<file path="config.mk">
export PLATFORM = ihp-sg13g2
export DESIGN_NAME = mem_access_unit
export DESIGN_NICKNAME = d
export VERILOG_FILES = /design/src/rtl/mem_access_unit.sv
export SDC_FILE = /design/constraint.sdc
export NUM_CORES = 1
export LEC_CHECK = 0
export ABC_AREA = 1
export BUFFER_PORTS_ARGS = -buffer_cell sg13g2_buf_2
export CORE_UTILIZATION = 30
export DETAILED_ROUTE_END_ITERATION = 8
export PLACE_DENSITY_LB_ADDON = 0.2
export SYNTH_ARGS = -nofsm -noshare
export SYNTH_HDL_FRONTEND = slang
export SYNTH_SLANG_ARGS = --single-unit
</file>
<file path="constraint.sdc">
create_clock -name clk -period 1.8 [get_ports clk]
set_clock_uncertainty 0.2 [all_clocks]
set_input_delay 0.09 -clock clk [delete_from_list [all_inputs] [get_ports clk]]
set_output_delay 0.09 -clock clk [all_outputs]
set_load 0.01 [all_outputs]
</file>
<file path="src/rtl/mem_access_unit.sv">
// Load/store unit for the MEM stage. It issues one bus access at a time and
// stalls the front of the pipeline until the bus acknowledges or times out.
// Load data is aligned and sign/zero-extended into the MEM/WB registers.
// Store data is lane-replicated and given byte enables.
module mem_access_unit #(
  parameter int unsigned TIMEOUT = 255
) (
  input  logic        clk,
  input  logic        clrn,
  input  logic        rmem_i,
  input  logic        wmem_i,
  input  logic [2:0]  funct3_i,
  input  logic [31:0] m_addr_i,
  input  logic [31:0] d_t_mem_i,
  input  logic [31:0] alu_out_i,
  input  logic        wreg_i,
  input  logic [4:0]  wr_i,
  output logic        mem_req_o,
  output logic        mem_we_o,
  output logic [31:0] mem_addr_o,
  output logic [3:0]  mem_be_o,
  output logic [31:0] mem_wdata_o,
  input  logic        mem_ack_i,
  input  logic [31:0] mem_rdata_i,
  output logic        stall_o,
  output logic        wb_wreg_o,
  output logic [4:0]  wb_wr_o,
  output logic [31:0] wb_data_o,
  output logic        misalign_o,
  output logic        bus_err_o
);

  typedef enum logic {IDLE, BUSY} state_t;

  state_t      state_q;
  logic [31:0] cnt_q;
  logic [31:0] addr_q;
  logic [2:0]  f3_q;
  logic        we_q;
  logic [3:0]  be_q;
  logic [31:0] wdata_q;
  logic        wreg_q;
  logic [4:0]  wr_q;
  logic        wb_wreg_q;
  logic [4:0]  wb_wr_q;
  logic [31:0] wb_data_q;
  logic        misalign_q;
  logic        bus_err_q;

  logic        mem_op;
  logic        is_byte;
  logic        is_half;
  logic        misalign;
  logic        aligned_op;
  logic        timeout;
  logic [3:0]  be_d;
  logic [31:0] wdata_d;
  logic [7:0]  rbyte;
  logic [15:0] rhalf;
  logic [31:0] load_d;

  // Decode the EX/MEM request: size, alignment and store lane encoding.
  always_comb begin
    mem_op     = rmem_i | wmem_i;
    is_byte    = (funct3_i[1:0] == 2'b00);
    is_half    = (funct3_i[1:0] == 2'b01);
    misalign   = mem_op & ((is_half & m_addr_i[0]) |
                           (~is_byte & ~is_half & (m_addr_i[1:0] != 2'b00)));
    aligned_op = mem_op & ~misalign;
    be_d       = 4'b1111;
    wdata_d    = d_t_mem_i;
    if (wmem_i) begin
      if (is_byte) begin
        be_d    = 4'b0001 << m_addr_i[1:0];
        wdata_d = {4{d_t_mem_i[7:0]}};
      end else if (is_half) begin
        be_d    = m_addr_i[1] ? 4'b1100 : 4'b0011;
        wdata_d = {2{d_t_mem_i[15:0]}};
      end
    end
  end

  // Format the returned read word using the latched address and funct3.
  always_comb begin
    rbyte = mem_rdata_i[{addr_q[1:0], 3'b000} +: 8];
    rhalf = mem_rdata_i[{addr_q[1], 4'b0000} +: 16];
    case (f3_q)
      3'b000:  load_d = {{24{rbyte[7]}}, rbyte};
      3'b100:  load_d = {24'h0, rbyte};
      3'b001:  load_d = {{16{rhalf[15]}}, rhalf};
      3'b101:  load_d = {16'h0, rhalf};
      default: load_d = mem_rdata_i;
    endcase
  end

  // Bus and stall outputs; reset forces request and stall low immediately.
  always_comb begin
    timeout     = (cnt_q == 32'(TIMEOUT - 1));
    mem_req_o   = clrn & (state_q == BUSY);
    stall_o     = clrn & (((state_q == IDLE) & aligned_op) |
                          ((state_q == BUSY) & ~mem_ack_i & ~timeout));
    mem_we_o    = we_q;
    mem_addr_o  = {addr_q[31:2], 2'b00};
    mem_be_o    = be_q;
    mem_wdata_o = wdata_q;
    wb_wreg_o   = wb_wreg_q;
    wb_wr_o     = wb_wr_q;
    wb_data_o   = wb_data_q;
    misalign_o  = misalign_q;
    bus_err_o   = bus_err_q;
  end

  // Access FSM: IDLE accepts requests or passes ALU results, BUSY waits for ack.
  always_ff @(posedge clk) begin
    if (!clrn) begin
      state_q    <= IDLE;
      cnt_q      <= '0;
      addr_q     <= '0;
      f3_q       <= '0;
      we_q       <= 1'b0;
      be_q       <= '0;
      wdata_q    <= '0;
      wreg_q     <= 1'b0;
      wr_q       <= '0;
      wb_wreg_q  <= 1'b0;
      wb_wr_q    <= '0;
      wb_data_q  <= '0;
      misalign_q <= 1'b0;
      bus_err_q  <= 1'b0;
    end else begin
      misalign_q <= 1'b0;
      bus_err_q  <= 1'b0;
      case (state_q)
        IDLE: begin
          if (aligned_op) begin
            state_q   <= BUSY;
            cnt_q     <= '0;
            addr_q    <= m_addr_i;
            f3_q      <= funct3_i;
            we_q      <= wmem_i;
            be_q      <= be_d;
            wdata_q   <= wdata_d;
            wreg_q    <= wreg_i;
            wr_q      <= wr_i;
            wb_wreg_q <= 1'b0;
          end else if (misalign) begin
            misalign_q <= 1'b1;
            wb_wreg_q  <= 1'b0;
          end else begin
            wb_data_q <= alu_out_i;
            wb_wr_q   <= wr_i;
            wb_wreg_q <= wreg_i & (wr_i != 5'd0);
          end
        end
        BUSY: begin
          if (mem_ack_i) begin
            state_q   <= IDLE;
            cnt_q     <= '0;
            wb_data_q <= load_d;
            wb_wr_q   <= wr_q;
            wb_wreg_q <= ~we_q & wreg_q & (wr_q != 5'd0);
          end else if (timeout) begin
            state_q   <= IDLE;
            cnt_q     <= '0;
            bus_err_q <= 1'b1;
            wb_wreg_q <= 1'b0;
          end else begin
            cnt_q     <= cnt_q + 32'd1;
            wb_wreg_q <= 1'b0;
          end
        end
        default: state_q <= IDLE;
      endcase
    end
  end

endmodule

</file>
==> impl_metrics.py, run 1 <==
metrics = {
    "run_status": {
        "status": "complete, but fails checks",
        "violations": "fanout limit",
    },
    "global_routing": {
        "antenna_found_initial": 0,
        "grt_max_degree": 17,
        "grt_pass1_vias": 8845,
        "grt_overflow": 0,
        "grt_pass1_wl_um": 60800,
        "gr-usage-all-layers_pct": 8.21,
    },
    "logic_synthesis": {
        "synth.distinct_cells": 33,
        "yosysMostFrequentCell": "a21oi_1",
        "synth_top_area_share_pct": 52.2,
        "ys_seq_area_share_pct": 52.2,
        "synth_cells": 965,
        "yosys.area.top_type": "dfrbpq_1",
        "synth_ff_type": "dfrbpq_1",
        "ys_ff_latch": 151,
        "synth_common_cells": "a21oi_1 (166), o21ai_1 (157), dfrbpq_1 (151), inv_1 (123), buf_1 (87)",
        "ys_top_cells_by_area": "dfrbpq_1 (52%), a21oi_1 (11%), o21ai_1 (10%), inv_1 (4.7%), buf_1 (4.5%)",
        "netlist_area_sq_mm": 0.0142,
        "yosys_warnings": 1,
        "avgSynthCellArea_sq_um": 14.7,
    },
    "critical_path": {
        "cp-end-kind": "output port",
        "critical_path.max_fanout": 7,
        "critPathArrivalTime_ps": 1460,
        "worstSetupPathType": "in -> out",
        "required_ps": 1510,
        "start_kind": "primary input",
    },
    "routing": {
        "avgRoutedWirePerCell_um": 25.1,
        "wl_metal4_um": 811,
        "vias": 8365,
        "firstDrtPassIters": 5,
        "drt_iter0_markers": 482,
        "wl_metal2_um": 20800,
        "remaining_drc_errors": 0,
        "metal3WireLength_um": 18500,
        "ant_nets": 0,
        "drt_wl_total_um": 40100,
        "viasPerCell": 5.22,
    },
    "pwr": {
        "power.density_mw_per_mm2": 469,
        "p_leak_nw": 1700,
        "irDropWorstVdd_mv": 7.57,
    },
    "layout": {
        "nets": 1737,
        "fin_area_sq_mm": 0.0218,
        "fillers": 2830,
        "layout-drive-gt1-share_pct": 21.8,
        "register_area_sq_mm": 0.00741,
        "area_growth_pct": 54.0,
        "n_antenna_cell": 0,
        "multiInputGateArea_sq_mm": 0.00541,
    },
    "timing": {
        "setup-violations-final": 0,
        "period_share_pct": 97.4,
        "hold_viol": 0,
        "max-slew-margin-rel_pct": 88.3,
        "drv_fanout": 1,
        "finalCriticalPeriod_ps": 1750,
        "max_freq_mhz": 571,
        "rsz0062_at_grt": "true",
        "worst_pin_slew_ps": 294,
        "final.setup.tns_ps": 0,
        "slew_viol_final": 0,
    },
    "floorplanning": {
        "placementRows": 57,
        "start_util_pct": 30.3,
        "coreArea_sq_mm": 0.0467,
        "n_tap_cell": 0,
        "num_io_pins": 253,
        "die-height_um": 252,
        "die_x_um": 252,
        "die_area_sq_mm": 0.0637,
    },
    "placed_design": {
        "placed_cell_area_sq_mm": 0.0176,
        "dpl.hpwl_um": 30800,
        "gp_congestion": 0.572,
        "port_buffers": 250,
    },
    "cts": {
        "cts_buffer_depth": 3,
        "root_buffer": "buf_8",
        "cts_made_buffers": 49,
        "htree_levels": 5,
        "insertion_delay_ps": 370,
        "clk_pin_slew_ps": 30,
        "cts_tree": "done",
        "cts_sinks": 151,
    },
    "worst_hold_path": {
        "hold_class": "in -> reg",
    },
    "run": {
        "maxCapViolCount": 0,
    },
}
## cells by family after synthesis
kind of cell / share of synthesized area (%)
flops: 52.2
other cells: 0.102
buf+inv: 9.81
compound gates: 24.2
simple gates: 13.7
## critical path, cell delays in order
cell,delay (ps)
dlygate4sd3_1,370
buf_2,100
nor2_2,110
a21oi_2,50
nand2_2,50
nand2b_2,60
nor2_1,100
inv_1,160
buf_1,150
a21oi_2,110
buf_2,110
## worst paths after layout
path                                         startpoint                         end  slack, ps  depth (start not counted)
worst max-delay path                             wmem_i                     stall_o         50                         11
worst min-delay path                       m_addr_i[25]     addr_q[25]$_SDFFE_PN0P_         50                          4
worst max register to register   addr_q[1]$_SDFFE_PN0P_  wb_data_o[10]$_SDFFE_PN0P_         80                          9
worst min register to register  wb_wr_o[0]$_SDFFE_PN0P_     wb_wr_o[0]$_SDFFE_PN0P_         90                          2
## cells in the final DEF (no fill, tap or decap), types with 17 or more instances in the layout
master	instances
nor2_1	59
dlygate4sd3_1	150
nand2_1	84
tiehi	151
buf_8	34
dfrbpq_1	146
o21ai_1	157
nand3_1	22
nor3_1	18
a221oi_1	17
buf_1	110
a21oi_1	165
buf_2	258
inv_1	126
## final cells by class
| cell class | instances | area share, % |
|---|---|---|
| sequential | 151 | 33.9 |
| timing repair buffer | 520 | 25.8 |
| multi-input combinational | 594 | 24.8 |
| clock buffer | 49 | 6.89 |
| tie | 153 | 5.09 |
| inverter | 126 | 3.25 |
| clock inverter | 9 | 0.225 |
## routing by layer
layer | GRT usage [%] | vias up | share of wire (%)
Metal5 | 0 | - | 0
Metal4 | 0.0948 | 0 | 2.0
Metal3 | 13.7 | 156 | 46
Metal2 | 19.7 | 3760 | 52
Metal1 | - | 4449 | -
## stage by stage
stage          hold WS (ps)  power (mW)  util (%)  cells  setup slack [ps]
3_3_place_gp           53.0        6.14      37.6   1371               158
6_report               54.4        10.2      46.7   1602              47.6
2_1_floorplan         -10.5        5.61         -   1116               271
5_1_grt                34.6        10.6      46.7   1602             -71.7
4_1_cts                24.1        10.3      46.5   1593              15.5
3_5_place_dp           55.4        6.15      37.6   1371               119
## state kept, by name, indices dropped and copies added, names as in the netlist
| register | count |
|---|---|
| addr_q | 32 |
| cnt_q | 32 |
| mem_wdata_o | 32 |
| wb_data_o | 32 |
| wb_wr_o | 5 |
| wr_q | 5 |
| mem_be_o | 4 |
| f3_q | 3 |
| bus_err_o | 1 |
| mem_we_o | 1 |
| misalign_o | 1 |
| state_q | 1 |
| wb_wreg_o | 1 |
| wreg_q | 1 |
## where the power goes
| part | total [mW] | internal (mW) | switching (mW) |
|---|---|---|---|
| clock network | 3.86 | 2.65 | 1.21 |
| registers | 5.01 | 4.90 | 0.108 |
| logic | 1.36 | 0.631 | 0.725 |
## timing repair
action	4_1_cts	5_1_grt
setup endpoints to repair	1	17
pin swaps	3	9
resized for setup	11	13
hold buffers	150	1
setup buffers	16	11
gates cloned	0	0
endpoints found under the hold margin	130	1
(Power assumes the default switching activity.)
==> inputs of run 2 (changes only) <==
--- a/config.mk
+++ b/config.mk
@@ -5,8 +5,8 @@
 export SDC_FILE = /design/constraint.sdc
 export NUM_CORES = 1
 export LEC_CHECK = 0
-export ABC_AREA = 1
 export BUFFER_PORTS_ARGS = -buffer_cell sg13g2_buf_2
+export CORE_MARGIN = 17
 export CORE_UTILIZATION = 30
 export DETAILED_ROUTE_END_ITERATION = 8
 export PLACE_DENSITY_LB_ADDON = 0.2
==> run 2 against run 1 <==
Net effect: the run still ends with fanout limit unresolved; critical endpoint is now mem_wdata_o[1]$_SDFFE_PN0P_; first-iteration DRC count increased by 9.8%; worst hold slack got worse by 15 ps; sequential power decreased by 2%; sequential share of layout area decreased by 1.4 points; fmax decreased by 0.13%; total power decreased by 2.2%; clock power about the same; routed wire length increased by 12%.
==> impl_metrics.py, run 2 <==
metrics = {
    "cts": {
        "cts_tree": "done",
        "clk_pin_slew_ps": 30,
        "insertion_delay_ps": 370,
        "root_buffer": "buf_8",
        "cts_buffer_depth": 3,
        "cts_made_buffers": 49,
        "htree_levels": 5,
        "cts_sinks": 151,
    },
    "floorplanning": {
        "die_area_sq_mm": 0.0680,
        "coreArea_sq_mm": 0.0504,
        "die_x_um": 261,
        "placementRows": 59,
        "n_tap_cell": 0,
        "die-height_um": 261,
        "start_util_pct": 30.6,
        "num_io_pins": 253,
    },
    "timing": {
        "drv_fanout": 1,
        "final.setup.tns_ps": 0,
        "hold_viol": 0,
        "period_share_pct": 97.5,
        "setup-violations-final": 0,
        "max-slew-margin-rel_pct": 85.2,
        "fin_ws_ps": 45.3,
        "rsz0062_at_grt": "true",
        "slew_viol_final": 0,
        "hold_ws_ps": 39.1,
        "finalCriticalPeriod_ps": 1750,
        "worst_pin_slew_ps": 371,
        "max_freq_mhz": 570,
    },
    "routing": {
        "vias": 8931,
        "ant_nets": 0,
        "viasPerCell": 5.49,
        "firstDrtPassIters": 4,
        "drt_iter0_markers": 529,
        "drt_wl_total_um": 45000,
        "avgRoutedWirePerCell_um": 27.7,
        "remaining_drc_errors": 0,
    },
    "pwr": {
        "power.density_mw_per_mm2": 439,
        "irDropWorstVdd_mv": 8.90,
        "p_leak_nw": 1890,
    },
    "logic_synthesis": {
        "netlist_area_sq_mm": 0.0154,
        "synth_cells": 1013,
        "ys_ff_latch": 151,
        "ys_top_cells_by_area": "dfrbpq_1 (48%), nand2_1 (8.0%), a21oi_1 (5.5%), o21ai_1 (4.5%), buf_1 (4.4%)",
        "ys_seq_area_share_pct": 47.9,
        "yosys.area.top_type": "dfrbpq_1",
        "synth_common_cells": "nand2_1 (171), dfrbpq_1 (151), a21oi_1 (94), buf_1 (93)",
        "synth.distinct_cells": 34,
        "yosys_warnings": 1,
        "avgSynthCellArea_sq_um": 15.2,
        "yosysMostFrequentCell": "nand2_1",
        "synth_ff_type": "dfrbpq_1",
        "synth_top_area_share_pct": 47.9,
    },
    "layout": {
        "nets": 1761,
        "layout_commonest_cell": "buf_2",
        "n_antenna_cell": 0,
        "layout-drive-gt1-share_pct": 20.7,
        "most-common-layout-cells": "buf_2 (260), nand2_1 (171), dlygate4sd3_1 (152)",
        "fin_util_pct": 45.2,
        "area_growth_pct": 47.6,
        "final_cells": 1626,
    },
    "global_routing": {
        "gr-usage-all-layers_pct": 8.66,
        "grt_pass1_vias": 9262,
        "grt_overflow": 0,
        "grt_pass1_wl_um": 67700,
        "antenna_found_initial": 0,
        "grt_max_degree": 17,
    },
    "worst_hold_path": {
        "hold_path_end": "wb_wreg_o$_SDFF_PN0_",
        "hold_class": "in -> reg",
        "hold_path.startpoint": "rmem_i",
        "hold_depth": 6,
    },
    "run": {
        "maxCapViolCount": 0,
    },
    "critical_path": {
        "required_ps": 1850,
        "reg2reg_depth": 5,
        "reg2reg_from": "cnt_q[6]$_SDFFE_PN0P_",
        "worstSetupPathType": "in -> reg",
        "cp-end-kind": "flop",
        "r2r-end": "cnt_q[28]$_SDFFE_PN0P_",
        "critPathArrivalTime_ps": 1810,
        "start_kind": "primary input",
        "critical_path.max_fanout": 8,
        "r2r_setup_slack_ps": 100,
    },
    "placed_design": {
        "dpl.cell_count": 1406,
        "dp_slack_ps": 107,
        "dpl.hpwl_um": 34000,
        "port_buffers": 250,
        "gp_congestion": 0.584,
    },
    "run_status": {
        "status": "complete, but fails checks",
        "violations": "fanout limit",
    },
}
run 2: changes by cell type in the layout (fill, tap and decap cells not counted), moves of 20 or more:
cell	change
a21oi_1	-71
and2_1	+30
a21o_1	+20
nand2_1	+87
mux2_1	+26
inv_1	-105
o21ai_1	-81
run 2: worst max-delay path by stage:
stage                                      start                           to  slack [ps]  cells after the start
after detailed placement   cnt_q[6]$_SDFFE_PN0P_       cnt_q[28]$_SDFFE_PN0P_         110                      5
final                                funct3_i[1]  mem_wdata_o[1]$_SDFFE_PN0P_          50                     11
after global placement     cnt_q[4]$_SDFFE_PN0P_       cnt_q[31]$_SDFFE_PN0P_         180                      5
after CTS                  cnt_q[9]$_SDFFE_PN0P_                      stall_o           2                      6
after global routing      cnt_q[17]$_SDFFE_PN0P_                      stall_o         -50                      6
after floorplan            cnt_q[6]$_SDFFE_PN0P_       cnt_q[28]$_SDFFE_PN0P_         370                      6
run 2: power by group:
part / internal, mW / total, mW / switching, mW
Sequential: 4.80 / 4.89 / 0.0841
Combinational: 0.608 / 1.24 / 0.631
Clock: 2.65 / 3.87 / 1.22
run 2: stage by stage:
step	instance area, sq um	power (mW)
final	22800	10.0
after global routing	22800	10.4
after floorplan	16500	5.46
after detailed placement	18600	5.94
after CTS	22600	10.1
after global placement	18600	5.93
run 2: what timing repair did:
| item | in CTS | in global routing |
|---|---|---|
| endpoints found under the setup margin | 1 | 10 |
| gates cloned | 0 | 0 |
| setup buffers | 2 | 8 |
| pin swaps | 0 | 5 |
| hold endpoints to repair | 126 | 0 |
| hold buffers | 152 | 0 |
| gates resized for setup | 2 | 19 |
run 2: per-layer routing:
layer | global-route usage, % | vias up | share of wire, % | routed length [um]
Metal1 | - | 4641 | - | -
Metal2 | 21.3 | 4102 | 52 | 23500
Metal3 | 14.0 | 186 | 45 | 20400
Metal4 | 0.0633 | 2 | 2.5 | 1130
Metal5 | 0 | - | 0.022 | 10
run 2: layout make-up:
cell class                 instances  area [sq um]
multi-input combinational        723          6890
tie                              153          1110
timing repair buffer             529          5750
clock inverter                     9          49.0
inverter                          12          65.3
fill                            3034         27600
clock buffer                      49          1500
sequential                       151          7410
run 2: cells by family after synthesis:
logic type,after synthesis,share of synthesized area [%]
multiplexers,26,3.06
AO/OA/AOI/OAI,235,15.4
flip-flops,151,47.9
XOR/XNOR,9,0.847
AND/OR/NAND/NOR,453,25.0
other,2,0.0941
buffers and inverters,137,7.71
run 2: critical path, cell delays in order:
cell and delay (ps):
dlygate4sd3_1 370, buf_2 120, o21ai_1 100, nand3_1 150
nor2_2 100, buf_8 100, buf_2 130, buf_1 120
nand2_1 60, a21oi_1 70, dlygate4sd3_1 390
==> inputs of run 3 (changes only) <==
--- a/config.mk
+++ b/config.mk
@@ -6,8 +6,11 @@
 export NUM_CORES = 1
 export LEC_CHECK = 0
 export BUFFER_PORTS_ARGS = -buffer_cell sg13g2_buf_2
+export CELL_PAD_IN_SITES_DETAIL_PLACEMENT = 0
+export CELL_PAD_IN_SITES_GLOBAL_PLACEMENT = 1
 export CORE_MARGIN = 17
 export CORE_UTILIZATION = 30
+export CTS_BUF_LIST = sg13g2_buf_2 sg13g2_buf_4 sg13g2_buf_8
 export DETAILED_ROUTE_END_ITERATION = 8
 export PLACE_DENSITY_LB_ADDON = 0.2
 export SYNTH_ARGS = -nofsm -noshare
==> run 3 against run 2 <==
Net effect: the run still ends with fanout limit unresolved; count of clock-buffer cells in the layout stayed put; setup slack better by 24 ps; routed wire length is 1.4% lower; highest routed layer is now Metal4.
==> impl_metrics.py, run 3 (synthesis results as in run 2) <==
metrics = {
    "pwr": {
        "switching_share_pct": 19.6,
        "irDropWorstVdd_mv": 7.20,
        "p_leak_nw": 1890,
        "power.density_mw_per_mm2": 414,
        "power_frac_clock_pct": 33.7,
        "internal-power_mw": 7.41,
        "switching_power_mw": 1.81,
        "power_frac_seq_pct": 53.0,
        "p_comb_share_pct": 13.3,
    },
    "global_routing": {
        "gr-usage-all-layers_pct": 8.52,
        "grt_pass1_wl_um": 67200,
        "grt_max_degree": 17,
        "grt_overflow": 0,
        "grt_pass1_vias": 9551,
        "antenna_found_initial": 0,
    },
    "critical_path": {
        "reg2reg_depth": 10,
        "cp-end-kind": "flop",
        "critPathArrivalTime_ps": 1690,
        "required_ps": 1760,
        "r2r_setup_slack_ps": 120,
        "r2r-end": "cnt_q[3]$_SDFFE_PN0P_",
        "critical_path.max_fanout": 8,
        "worstSetupPathType": "in -> reg",
        "reg2reg_from": "cnt_q[9]$_SDFFE_PN0P_",
        "start_kind": "primary input",
    },
    "timing": {
        "drv_fanout": 1,
        "period_share_pct": 96.1,
        "worst_pin_slew_ps": 450,
        "hold_viol": 0,
        "slew_viol_final": 0,
        "max_freq_mhz": 578,
        "setup-violations-final": 0,
        "finalCriticalPeriod_ps": 1730,
        "max-slew-margin-rel_pct": 82.1,
    },
    "cts": {
        "root_buffer": "buf_8",
        "cts_buffer_depth": 3,
        "clk_pin_slew_ps": 30,
        "insertion_delay_ps": 300,
        "cts_tree": "done",
        "htree_levels": 5,
        "cts_sinks": 151,
        "cts_made_buffers": 49,
    },
    "run_status": {
        "violations": "fanout limit",
        "status": "complete, but fails checks",
    },
    "routing": {
        "remaining_drc_errors": 0,
        "wl_metal4_um": 740,
        "wl_metal2_um": 22600,
        "highest_layer": "Metal4",
        "ant_nets": 0,
        "metal3WireLength_um": 21000,
        "vias": 8664,
        "avgRoutedWirePerCell_um": 27.5,
        "firstDrtPassIters": 4,
        "drt_wl_total_um": 44400,
        "viasPerCell": 5.38,
        "drt_iter0_markers": 482,
    },
    "layout": {
        "final_cells": 1610,
        "n_antenna_cell": 0,
        "layout-drive-gt1-share_pct": 21.1,
        "nets": 1745,
        "fin_area_sq_mm": 0.0223,
        "fin_util_pct": 44.2,
        "area_growth_pct": 44.4,
        "layout_commonest_cell": "buf_2",
        "most-common-layout-cells": "buf_2 (264), nand2_1 (171), tiehi (151)",
    },
    "placed_design": {
        "dpl.cell_count": 1399,
        "placed_cell_area_sq_mm": 0.0186,
        "dpl.hpwl_um": 33900,
        "gp_congestion": 0.588,
        "port_buffers": 250,
    },
    "floorplanning": {
        "num_io_pins": 253,
        "coreArea_sq_mm": 0.0504,
        "die_x_um": 261,
        "placementRows": 59,
        "n_tap_cell": 0,
        "start_util_pct": 30.6,
        "die_area_sq_mm": 0.0680,
        "die-height_um": 261,
    },
    "worst_hold_path": {
        "hold_class": "in -> reg",
        "hold_path.startpoint": "rmem_i",
        "hold_depth": 4,
        "hold_path_end": "misalign_o$_SDFF_PP0_",
    },
    "run": {
        "maxCapViolCount": 0,
    },
}
[run 3: changes by cell type in the layout (fill, tap and decap cells not counted), moves of 2 or more]
cell           previous run  this run
dlygate4sd3_1           152       146
buf_16                   16         0
dfrbpq_2                  8         6
buf_8                    36        53
buf_1                   112        99
buf_4                     2         0
dfrbpq_1                143       145
buf_2                   260       264
[run 3: worst max path at each step]
| stage | endpoint | slack, ps | startpoint | depth (start not counted) |
|---|---|---|---|---|
| 2_1_floorplan | cnt_q[28]$_SDFFE_PN0P_ | 370 | cnt_q[6]$_SDFFE_PN0P_ | 6 |
| 3_3_place_gp | stall_o | 80 | cnt_q[9]$_SDFFE_PN0P_ | 6 |
| 3_5_place_dp | cnt_q[28]$_SDFFE_PN0P_ | 90 | cnt_q[4]$_SDFFE_PN0P_ | 5 |
| 4_1_cts | stall_o | 6 | cnt_q[4]$_SDFFE_PN0P_ | 6 |
| 5_1_grt | addr_q[2]$_SDFFE_PN0P_ | -20 | m_addr_i[1] | 10 |
| 6_report | wb_data_o[23]$_SDFFE_PN0P_ | 70 | wmem_i | 8 |
[run 3: metrics by stage]
stage | hold slack, ps | worst slack [ps] | setup TNS [ps] | power, mW
2_1_floorplan | -11.2 | 366 | 0 | 5.46
3_3_place_gp | 63.0 | 82.5 | 0 | 5.94
3_5_place_dp | 64.3 | 86.6 | 0 | 5.94
4_1_cts | 10.2 | 6.43 | 0 | 9.28
5_1_grt | 23.3 | -21.7 | -49.5 | 9.59
6_report | 17.8 | 69.8 | 0 | 9.22
[run 3: worst max-delay path: stages]
cell,delay [ps]
buf_2,60
dlygate4sd3_1,380
or2_1,180
o21ai_1,390
buf_2,240
buf_2,140
o21ai_1,60
a221oi_1,150
[run 3: layer usage]
layer | GRT usage [%] | vias to the layer above
Metal5 | 0 | -
Metal4 | 0.285 | 0
Metal3 | 14.6 | 97
Metal2 | 19.7 | 3974
Metal1 | - | 4593
[run 3: area by class of cell]
| type | instances | area, sq um |
|---|---|---|
| flip-flops and latches | 151 | 7410 |
| multi-input cells | 723 | 6900 |
| inverters | 12 | 65.3 |
| clock buffers | 49 | 1160 |
| repair buffers | 513 | 5590 |
| clock inverters | 9 | 49.0 |
| fillers | 3156 | 28100 |
| tie cells | 153 | 1110 |
[run 3: what timing repair did]
| action | in CTS | in global routing |
|---|---|---|
| endpoints found under the setup margin | 1 | 19 |
| endpoints found under the hold margin | 119 | 0 |
| setup buffers | 5 | 3 |
| pin swaps | 3 | 4 |
| hold buffers | 146 | 0 |
| gates resized for setup | 1 | 17 |
[run 3: power groups by stage]
stage | combinational (mW) | sequential (mW) | clock [mW]
floorplan | 0.540 | 4.92 | 0
global placement | 1.01 | 4.92 | 0
detailed placement | 1.01 | 4.92 | 0
CTS | 1.22 | 4.89 | 3.18
global route | 1.35 | 4.90 | 3.34
finish | 1.23 | 4.89 | 3.11
